### src/rtl/scs8hd_nandnb_pipe.sv
// Multi-lane NAND with per-input inversion mask and a 2-entry elastic output buffer.
// Each lane reduces WIDTH inputs; mode flips NAND to AND before the result is buffered.

module scs8hd_nandnb_lane #(
    parameter int              WIDTH    = 3,
    parameter logic [WIDTH-1:0] INV_MASK = {{(WIDTH-1){1'b0}}, 1'b1}
) (
    input  logic [WIDTH-1:0] a,
    input  logic             mode,
    output logic             r
);
    assign r = ~(&(a ^ INV_MASK)) ^ mode;
endmodule

module scs8hd_nandnb_pipe #(
    parameter int              WIDTH    = 3,
    parameter int              LANES    = 4,
    parameter logic [WIDTH-1:0] INV_MASK = {{(WIDTH-1){1'b0}}, 1'b1}
) (
`ifdef SC_USE_PG_PIN
    input  logic                   vpwr,
    input  logic                   vgnd,
    input  logic                   vpb,
    input  logic                   vnb,
`endif
    input  logic                   CLK,
    input  logic                   RESETB,
    input  logic                   in_valid,
    output logic                   in_ready,
    input  logic [LANES*WIDTH-1:0] in_data,
    input  logic                   mode,
    output logic                   out_valid,
    input  logic                   out_ready,
    output logic [LANES-1:0]       Y,
    output logic [15:0]            txn_cnt
);
    typedef struct packed {
        logic [LANES*WIDTH-1:0] data;
        logic                   mode;
    } req_t;

    req_t             req;
    logic [LANES-1:0] r;
    logic [LANES-1:0] mem [2];
    logic [1:0]       cnt, cnt_n;
    logic             wp, rp, rp_n;
    logic             accept, pop;
    logic [LANES-1:0] head_n, y_n;

    assign req = '{data: in_data, mode: mode};

    // Instance array splits req.data into WIDTH-bit slices, lane 0 at the LSBs.
    scs8hd_nandnb_lane #(.WIDTH(WIDTH), .INV_MASK(INV_MASK)) u_lane [LANES-1:0] (
        .a    (req.data),
        .mode (req.mode),
        .r    (r)
    );

    assign in_ready  = (cnt != 2'd2);
    assign out_valid = (cnt != 2'd0);
    assign accept    = in_valid & in_ready;
    assign pop       = out_valid & out_ready;

    always_comb begin
        cnt_n = cnt;
        case ({accept, pop})
            2'b10:   cnt_n = cnt + 2'd1;
            2'b01:   cnt_n = cnt - 2'd1;
            default: cnt_n = cnt;
        endcase
        rp_n = rp ^ pop;
        // A write landing on the new head bypasses the buffer so Y sees it in one cycle.
        head_n = (accept && (wp == rp_n)) ? r : mem[rp_n];
        y_n    = (cnt_n != 2'd0) ? head_n : Y;
    end

    always_ff @(posedge CLK) begin
        if (accept) mem[wp] <= r;
    end

    always_ff @(posedge CLK or negedge RESETB) begin
        if (!RESETB) begin
            cnt     <= 2'd0;
            wp      <= 1'b0;
            rp      <= 1'b0;
            Y       <= '0;
            txn_cnt <= 16'd0;
        end else begin
            cnt <= cnt_n;
            rp  <= rp_n;
            Y   <= y_n;
            if (accept) begin
                wp      <= ~wp;
                txn_cnt <= txn_cnt + 16'd1;
            end
        end
    end
endmodule

### config.mk
export PLATFORM = asap7
export DESIGN_NAME = scs8hd_nandnb_pipe
export DESIGN_NICKNAME = d
export VERILOG_FILES = /design/src/rtl/scs8hd_nandnb_pipe.sv
export SDC_FILE = /design/constraint.sdc
export NUM_CORES = 1
export LEC_CHECK = 0
export BUFFER_PORTS_ARGS = -buffer_cell BUFx4_ASAP7_75t_R
export CORE_MARGIN = 2.5
export CORE_UTILIZATION = 50
export CORNER = TC
export CTS_CLUSTER_DIAMETER = 50
export DETAILED_ROUTE_END_ITERATION = 8
export MAX_ROUTING_LAYER = M5
export PLACE_DENSITY_LB_ADDON = 0.15
export SLEW_MARGIN = 20
export SYNTH_ARGS = -nofsm -noshare
export SYNTH_HDL_FRONTEND = slang
export SYNTH_HIERARCHICAL = 1
export SYNTH_MINIMUM_KEEP_SIZE = 0
export SYNTH_SLANG_ARGS = --single-unit
### constraint.sdc
# times in ps, capacitances in fF
create_clock -name CLK -period 250 [get_ports CLK]
set_input_delay 50 -clock CLK [delete_from_list [all_inputs] [get_ports CLK]]
set_output_delay 50 -clock CLK [all_outputs]
set_load 1 [all_outputs]
==> metrics, run 1 <==
status=complete, but fails checks; failing checks=negative setup slack; worst path cell trace=INVx2 > BUFx3 > AO211x2 > BUFx3 > OR3x1 > OR3x1 > XNOR2x2; worst-skew pair later-pin latency=50 ps; largest family of logic cells by synthesized area=simple AND/OR/NAND/NOR gates; Leak=0.0249 uW; simple-gate share of the synthesized area=17.7%; starting density of the core=52.6%; wire length on M4=53 microns; H-Tree Depth=2; M2 wire length=181 microns; Peak VDD IR=4.54 mV; final setup fails=9; Placer Congestion=0.603; CTS tree=built; count leader, synth=INVx1; Mapped Cells=172; Final Cycle Share=104%; PwrDens=23300 mW/mm^2; gr usage total=5.23%; via count=1671; clk slew on worst S/H paths=29 ps; RR Endpoint=txn_cnt[6]; Rows=25; WS Path Type=reg -> reg; xor and xnor area share after synthesis=13.4%; crit path DAT=294 ps; Final Max Tran Viols=0; fmax=3830 MHz; CP required=284 ps; post-synthesis async set-or-reset flop share=75.0%; WL/cell=1.50 microns; drt first pass iters=3; R2R setup slack=-11 ps; drt total wl=463 microns; die span in y=12.0 microns; Final Cell Area=33.9 sq um; CP Launch Type=flip-flop; CP max-delay cell=DFFASRHQNx1; Antenna Nets Post-Route=0; largest net degree at the start of global routing=25; Mapped Avg Cell Area=0.144 sq um; Layout Nets=275; First DRT Iteration DRCs=38; Crit path max-delay family=flip-flops; vias in the first global route=1589; first-pass GRT wire length=757 microns; max incr delay on CP=71 ps; Final Core Density=72.2%; Final Power=791 uW; Area contributors post-synth=DFFASRHQNx1, DFFHQNx1, XNOR2x2, AO21x1, INVx1; DR WL M3=212 microns; unrepaired setup endpoints after global routing=true; synth warn=36; r2r worst-path depth=7; clk root buf=BUFx2; count of cell types in the netlist=27; CTS sink cnt=32; max_cap viols=0; CP Buf/Inv Count=3; clock skew=3.97 ps; routed vias/inst=5.41; crit-path max FO=5; final hold vios=0; IO Pins=39; CP endpoint kind=flip-flop; Die Footprint=145 sq um; worst r2r src=cnt[1]; PnR worst setup slack=-10.9 ps; Area growth syn-to-layout=37.1%; detailed-route DRC error count=0; TritonCTS Buffers=5; setup TNS=-58.7 ps; Adder-Cell Fraction of Synth Area=0%; Netlist Area Pre-Place=24.7 sq um; Tmin final=261 ps; area leader, netlist=DFFASRHQNx1; core area=47.0 sq um; PortBufs=38; top cells by count, synth=INVx1, DFFASRHQNx1, AO21x1, XNOR2x2, NOR2x1; top_reg_cell synth=DFFASRHQNx1; share of layout cells above drive strength 1=40.2%; CTS Hold Buffers Added=0; relative slew slack=81.9%; global route total overflow=0; Fill cells=239; worst hold path type=in -> async; post-synth top area share=36.8%; Ant. Diodes=0; Die X-Extent=12.0 microns; Placed Area=32.3 sq um; hpwl dp=391 microns; clock buffer depth=2; Yosys reg bits=32; compound-cell area share of the yosys netlist=15.6%; actual slew at the worst max-slew pin=57.9 ps; sequential-to-total area share from yosys stat=46.2%
layout by cell type, fill, tap and decap left out, types with 2 or more instances in the layout:
| cell | instances |
|---|---|
| AOI211x1 | 4 |
| OR4x1 | 4 |
| DFFASRHQNx1 | 24 |
| OAI21x1 | 2 |
| AO21x1 | 18 |
| XNOR2x1 | 8 |
| INVx1 | 31 |
| XNOR2x2 | 11 |
| OA21x2 | 8 |
| BUFx3 | 19 |
| BUFx10 | 2 |
| NAND2x1 | 3 |
| NOR2x1 | 10 |
| BUFx2 | 5 |
| AND2x2 | 6 |
| DFFHQNx1 | 8 |
| OR3x1 | 7 |
| BUFx6f | 3 |
| BUFx4 | 36 |
| INVx2 | 2 |
| TIEHIx1 | 24 |
| AND3x1 | 9 |
| OR2x2 | 4 |
registers in the layout (all words and copies together) (netlist names):
signal,flops
Y,4
cnt,2
mem,8
rp,1
txn_cnt,16
wp,1
per-stage QoR:
stage | std cells | worst slack, ps | hold WS (ps)
floorplan | 195 | -14.5 | 28.8
global placement | 296 | -3.80 | 62.6
detailed placement | 296 | -5.68 | 62.7
CTS | 306 | -8.43 | 2.39
global route | 309 | -15.2 | 0.369
finish | 309 | -10.9 | 3.78
worst max-delay path by stage:
stage / from / end / slack, ps / depth (start not counted)
2_1_floorplan: cnt[1] / txn_cnt[12] / -15 / 5
3_3_place_gp: txn_cnt[3] / txn_cnt[12] / -4 / 4
3_5_place_dp: txn_cnt[6] / txn_cnt[12] / -6 / 4
4_1_cts: cnt[1] / txn_cnt[6] / -8 / 7
5_1_grt: cnt[1] / txn_cnt[6] / -15 / 7
6_report: cnt[1] / txn_cnt[6] / -11 / 7
cells by family after synthesis:
group	after synthesis
AND/OR/NAND/NOR	48
buffers and inverters	36
AO/OA/AOI/OAI	35
flip-flops	32
XOR/XNOR	20
other	1
final cells by class:
type | instances | area, sq um | area share, %
multi-input cells | 103 | 11.7 | 34.4
flip-flops and latches | 32 | 11.4 | 33.7
repair buffers | 59 | 5.89 | 17.4
inverters | 33 | 1.47 | 4.34
well taps | 50 | 1.46 | 4.30
tie cells | 24 | 1.05 | 3.09
clock buffers | 8 | 0.948 | 2.79
layer usage:
metal | vias to the layer above | global-route usage [%] | part of all wire [%]
M6 | 0 | - | 0
M5 | 0 | 1.43 | 3.2
M4 | 18 | 2.22 | 11
M1 | 691 | - | -
M7 | - | - | 0
M3 | 77 | 7.79 | 46
M2 | 885 | 8.18 | 39
repair_timing:
action                                  CTS  global route
gates cloned                              0             0
resized for setup                         5             2
endpoints found under the setup margin   13            12
setup buffers                             2             3
pin swaps                                 5             1
where the power goes:
| part | switching (uW) | total, uW | internal, uW |
|---|---|---|---|
| logic | 161 | 392 | 232 |
| clock network | 49.7 | 117 | 66.9 |
| registers | 38.4 | 282 | 244 |
(Power assumes the default switching activity.)
==> inputs of run 2 (changes only) <==
- CAP_MARGIN: not set -> 20
- CORE_UTILIZATION: 50 -> 55
- clock period: 250 -> 240 ps (I/O delays scaled with it)
==> run 2 against run 1 <==
Against the previous run:
- the run still ends with negative setup slack unresolved
- global-route usage rose by 1.1 points
- worst hold slack improved by 12 ps
- first-iteration DRC count rose by 26%
- power rose by 6.3%
- die area fell by 5.4%
- flip-flop and latch count did not move
- worst setup slack got worse by 4.8 ps
- utilization rose by 9.2 points
- clock skew rose by 0.60 ps
- combinational power rose by 14%
- clock-buffer cell count did not move
- clock power fell by 14%
- critical path type unchanged
- largest cell class unchanged
- largest power group unchanged
==> metrics, run 2 (synthesis results as in run 1) <==
status=complete, but fails checks; clock skew=4.57 ps (+0.597 ps); relative slew slack=81.2% (-0.69 points); clk root buf=BUFx2; actual slew at the worst max-slew pin=60.2 ps (+2.21 ps); max reg flops=16 (unchanged); starting density of the core=57.5% (+4.9 points); clock buffer depth=2 (unchanged); Ant. Diodes=0 (unchanged); unrepaired setup endpoints after global routing=true; Placed Area=32.5 sq um (+0.72%); Area growth syn-to-layout=41.5%; commonest non-fill, non-tap cell in the layout=BUFx4; Multi-input gate area=11.9 sq um (+1.6%); worst-skew pair later-pin latency=51 ps (about the same); CP Launch Type=flip-flop; Fill cells=207 (-13%); Largest regs=txn_cnt: 16 flops, mem: 8 flops, Y: 4 flops; worst path cell trace=OR5x1 > OR4x2 > OR4x1 > XNOR2x1; detailed-route DRC error count=0 (unchanged); Tmin final=256 ps (-5.24 ps); CP Buf/Inv Count=0 (-3); vias in the first global route=1737 (+9.3%); TritonCTS Buffers=5 (unchanged); largest net degree at the start of global routing=25 (unchanged); Antenna Nets Post-Route=0 (unchanged); Die Footprint=137 sq um (-5.4%); worst hold path type=in -> async; CP max-delay cell=DFFASRHQNx1; WS Path Type=reg -> reg; max incr delay on CP=65 ps (-6 ps); failing checks=negative setup slack; First DRT Iteration DRCs=48 (+26%); Switching Fraction=32.5% (+1.1 points); Peak VDD IR=5.12 mV (+13%); fmax=3910 MHz (+2.0%); core area=43.0 sq um (-8.5%); final hold vios=0 (unchanged); H-Tree Depth=2 (unchanged); CTS tree=built; sequential share of power=35.0% (-0.7 points); routed vias/inst=5.64 (+4.3%); R2R setup slack=-16 ps (-5 ps); PwrDens=24000 mW/mm^2 (+3.0%); pre-CTS WS=-23.0 ps (-17.4 ps); crit-path max FO=6 (+1); gr usage total=6.30% (+1.1 points); Crit path max-delay family=simple AND/OR/NAND/NOR gates; Placer Congestion=0.598 (-0.75%); share of layout cells above drive strength 1=43.8% (+3.6 points); drt total wl=536 microns (+16%); final setup fails=12 (+3); via count=1805 (+8.0%); IO Pins=39 (unchanged); Rows=24 (-4.0%); crit path DAT=289 ps (-5 ps); max_cap viols=0 (unchanged); commonest non-fill, non-tap cells in the layout=BUFx4, INVx1, BUFx3, DFFASRHQNx1, TIEHIx1; Final Cycle Share=107% (+2.2 points); Layout Nets=288 (+4.7%); Psw=273 uW (+9.9%); die span in y=11.7 microns (-2.7%); global route total overflow=0 (unchanged); Int Power=568 uW (+4.6%); Final Max Tran Viols=0 (unchanged); Leak=0.0263 uW (+5.9%); clock share of power=12.0% (-2.7 points); Final Cell Area=35.0 sq um (+3.2%); CP endpoint kind=flip-flop; CP required=274 ps (-10 ps); Logic pwr share=53.1% (+3.5 points); clk slew on worst S/H paths=30 ps (about the same); first-pass GRT wire length=847 microns (+12%); CTS sink cnt=32 (unchanged); sequential cell area=11.4 sq um (unchanged); Die X-Extent=11.7 microns (-2.7%); Final Core Density=81.4% (+9.2 points); PortBufs=38 (unchanged); WL/cell=1.68 microns (+12%); setup TNS=-128 ps (-69.2 ps); hpwl dp=431 microns (+10%); PnR worst setup slack=-15.6 ps (-4.76 ps); drt first pass iters=2 (-1); Most flops, register=txn_cnt
-- run 2: changes by cell type in the layout (fill, tap and decap cells not counted) --
cell	delta
BUFx4	+1
INVx2	-1
NAND2x1	-1
NAND3x1	-1
NAND3x2	+1
BUFx3	+12
BUFx2	+2
BUFx8	-1
BUFx4f	-1
BUFx10	-1
INVx3	+1
NAND2x2	+1
BUFx6f	+1
-- run 2: final timing paths --
path                        startpoint     endpoint  cells after the start
max                         txn_cnt[2]  txn_cnt[15]                      4
min                             RESETB  txn_cnt[12]                      2
max reg2reg                 txn_cnt[2]  txn_cnt[15]                      4
min reg2reg                txn_cnt[15]  txn_cnt[15]                      2
max in group asynchronous       RESETB  txn_cnt[13]                      2
min in group CLK                  mode    mem[0][0]                      3
-- run 2: timing repair --
item	CTS	global route
endpoints found under the setup margin	15	17
setup buffers	8	5
pin swaps	6	6
gates resized for setup	6	6
hold endpoints to repair	4	0
hold buffers	1	0
-- run 2: power groups by stage --
| stage | sequential, uW | combinational, uW | clock (uW) |
|---|---|---|---|
| finish | 294 | 446 | 101 |
| global route | 297 | 470 | 107 |
| CTS | 293 | 429 | 101 |
| global placement | 297 | 400 | 0 |
| detailed placement | 300 | 407 | 0 |
| floorplan | 305 | 254 | 0 |
-- run 2: layout make-up --
type | instances | area share [%]
well taps | 48 | 4.00
tie cells | 24 | 3.00
inverters | 33 | 4.25
multi-input cells | 103 | 33.9
flip-flops and latches | 32 | 32.6
repair buffers | 72 | 20.1
clock buffers | 8 | 2.12
-- run 2: metal layers --
metal | share of wire (%) | routed length, microns | vias to the layer above | global-route usage [%]
M3 | 52 | 277 | 92 | 10.2
M4 | 15 | 83 | 17 | 4.07
M6 | 0 | 0 | 0 | -
M7 | 0 | 0 | - | -
M5 | 1.7 | 9 | 0 | 1.08
M1 | - | - | 715 | -
M2 | 31 | 165 | 981 | 8.25
-- run 2: worst reg2reg max path: stages, from the launching register on --
cell and delay, ps:
DFFASRHQNx1 65, OR5x1 57, OR4x2 58, OR4x1 45, XNOR2x1 14
-- run 2: stage by stage --
step | cells | hold slack [ps] | total power, uW
2_1_floorplan | 195 | 26.8 | 559
3_3_place_gp | 298 | 60.2 | 697
3_5_place_dp | 298 | 60.7 | 707
4_1_cts | 315 | 15.2 | 823
5_1_grt | 320 | 12.8 | 874
6_report | 320 | 15.8 | 841
==> inputs of run 3 (changes only) <==
- CAP_MARGIN: 20 -> 15
- SLEW_MARGIN: 20 -> 40
- SYNTH_HIERARCHICAL: 1 -> not set
- SYNTH_MINIMUM_KEEP_SIZE: 0 -> not set
==> run 3 against run 2 <==
Against the previous run:
- the run still ends with negative setup slack unresolved
- sequential share of layout area rose by 0.11 points
- critical endpoint is now txn_cnt[13]
- critical path depth rose by 2
- via count fell by 0.72%
- flip-flop and latch count did not move
==> metrics, run 3 <==
status=complete, but fails checks; failing checks=negative setup slack; crit-path max FO=8 (+2); Layout Nets=278 (-3.5%); PortBufs=38 (unchanged); unrepaired setup endpoints after global routing=true; post-synth top area share=36.1% (-0.70 points); clk slew on worst S/H paths=30 ps (about the same); first-pass GRT wire length=822 microns (-3.0%); PnR worst setup slack=-25.4 ps (-9.81 ps); Die Footprint=139 sq um (+1.1%); Netlist Area Pre-Place=25.2 sq um (+1.9%); global route total overflow=0 (unchanged); Leak=0.0259 uW (-1.9%); sequential-to-total area share from yosys stat=45.3% (-0.88 points); Ant. Diodes=0 (unchanged); worst path cell trace=INVx2 > AO21x2 > OR5x1 > BUFx6f > OR3x1 > XNOR2x2; drt total wl=505 microns (-5.8%); Final Power=874 uW (+3.9%); worst hold path type=in -> async; area leader, netlist=DFFASRHQNx1; clk root buf=BUFx2; Die X-Extent=11.8 microns (+0.56%); count of cell types in the netlist=29 (+7.4%); starting density of the core=58.1% (+0.64 points); pre-CTS WS=-34.0 ps (-11.0 ps); Final Max Tran Viols=0 (unchanged); max incr delay on CP=69 ps (+4 ps); CP endpoint kind=flip-flop; CTS tree=built; CP required=275 ps (about the same); detailed-route DRC error count=0 (unchanged); clock buffer depth=2 (unchanged); WS Path Type=reg -> reg; Mapped Avg Cell Area=0.148 sq um (+3.1%); WL/cell=1.63 microns (-2.7%); via count=1792 (-0.72%); share of layout cells above drive strength 1=47.3% (+3.6 points); clock skew=5.67 ps (+1.10 ps); max_cap viols=0 (unchanged); final hold vios=0 (unchanged); Fill cells=201 (-2.9%); fmax=3770 MHz (-3.7%); Final Cycle Share=111% (+4.1 points); top cells by count, synth=INVx1, DFFASRHQNx1, XNOR2x2, AND3x1, NAND2x1; Peak VDD IR=6.72 mV (+31%); relative slew slack=77.7% (-3.5 points); commonest non-fill, non-tap cell in the layout=BUFx4; count leader, synth=INVx1; setup TNS=-261 ps (-133 ps); CTS sink cnt=32 (unchanged); post-synthesis async set-or-reset flop share=75.0% (unchanged); max reg flops=16 (unchanged); synth warn=1 (-97%); First DRT Iteration DRCs=88 (+83%); Area contributors post-synth=DFFASRHQNx1, XNOR2x2, DFFHQNx1, AND3x1, INVx1; IO Pins=39 (unchanged); Rows=24 (unchanged); Tmin final=265 ps (+9.81 ps); CP Launch Type=flip-flop; commonest non-fill, non-tap cells in the layout=BUFx4, INVx1, DFFASRHQNx1, TIEHIx1, BUFx3; routed vias/inst=5.78 (+2.5%); dpl cells=295 (-1.0%); core area=43.4 sq um (+0.81%); PwrDens=25000 mW/mm^2 (+4.3%); top_reg_cell synth=DFFASRHQNx1; final cell count without fillers=310 (-3.1%); die span in y=11.8 microns (+0.56%); TritonCTS Buffers=5 (unchanged); Mapped Cells=170 (-1.2%); Antenna Nets Post-Route=0 (unchanged); Yosys reg bits=32 (unchanged); Placer Congestion=0.598 (about the same); hpwl dp=401 microns (-6.9%); CP max-delay cell=DFFASRHQNx1; drt first pass iters=2 (unchanged); Area growth syn-to-layout=38.4%; largest net degree at the start of global routing=25 (unchanged); final setup fails=15 (+3); crit path DAT=300 ps (+11 ps); worst-skew pair later-pin latency=51 ps (about the same); Largest regs=txn_cnt: 16 flops, mem: 8 flops, Y: 4 flops; vias in the first global route=1719 (-1.0%); H-Tree Depth=2 (unchanged); Most flops, register=txn_cnt; gr usage total=6.07% (-0.23 points); actual slew at the worst max-slew pin=71.3 ps (+11.1 ps)
run 3: cell types whose count changed in the layout (fill, tap and decap cells not counted), moves of 5 or more:
cell / change
AO21x1: -16
BUFx3: -7
NAND2x1: +7
AND3x1: +6
NOR2x1: -6
XNOR2x1: -5
XNOR2x2: +5
run 3: stage by stage:
stage	util [%]	hold slack, ps	instance area, sq um
2_1_floorplan	-	26.8	26.3
3_3_place_gp	76.1	60.7	33.0
3_5_place_dp	76.1	61.1	33.0
4_1_cts	79.9	0.437	34.7
5_1_grt	80.4	13.2	34.9
6_report	80.4	16.6	34.9
run 3: cells by family after synthesis:
| family | after synthesis | share of synthesized area (%) |
|---|---|---|
| buf+inv | 36 | 7.63 |
| simple gates | 56 | 20.2 |
| compound gates | 25 | 13.8 |
| other cells | 1 | 0.173 |
| xor+xnor | 20 | 12.9 |
| flops | 32 | 45.3 |
run 3: cell type report:
class                   instances  area, sq um  share of cell area [%]
flip-flops and latches         32         11.4                    32.7
clock buffers                   8        0.583                    1.67
repair buffers                 67         6.72                    19.3
tie cells                      24         1.05                    3.01
multi-input cells             101         12.4                    35.5
inverters                      30         1.33                    3.80
well taps                      48         1.40                    4.01
run 3: report_power, final:
part | switching, uW | internal, uW | leakage [uW]
Combinational | 206 | 286 | 0.0191
Clock | 50.5 | 33.3 | 0.000546
Sequential | 41.0 | 257 | 0.00616
Total | 298 | 576 | 0.0259
run 3: worst paths after layout:
path,slack (ps),depth (start not counted),to,startpoint
max in group asynchronous,201,2,txn_cnt[0],RESETB
worst max register to register,-25,6,txn_cnt[13],cnt[1]
worst min-delay path,17,2,txn_cnt[6],RESETB
worst max-delay path,-25,6,txn_cnt[13],cnt[1]
worst min register to register,65,2,mem[1][3],mem[1][3]
min in group CLK,58,3,mem[1][2],mode
run 3: critical path, delay by kind of cell, from the launching register on:
kind | cells | cell delay [ps]
and+or+nand+nor | 2 | 85
DFF | 1 | 69
buffers and inverters | 2 | 37
xor gates and xnor gates | 1 | 30
AOI/OAI and AO/OA | 1 | 27
run 3: what timing repair did:
item	CTS	global route
setup endpoints to repair	17	18
pin swaps	13	8
resized for setup	12	3
setup buffers	6	1
endpoints found under the hold margin	0	17
hold buffers	0	1
run 3: routing by layer:
layer | up-vias | track usage, % | wire, microns
M6 | 0 | - | 0
M5 | 0 | 0.891 | 9
M3 | 120 | 8.99 | 235
M1 | 703 | - | -
M7 | - | - | 0
M4 | 18 | 3.96 | 87
M2 | 951 | 8.99 | 172
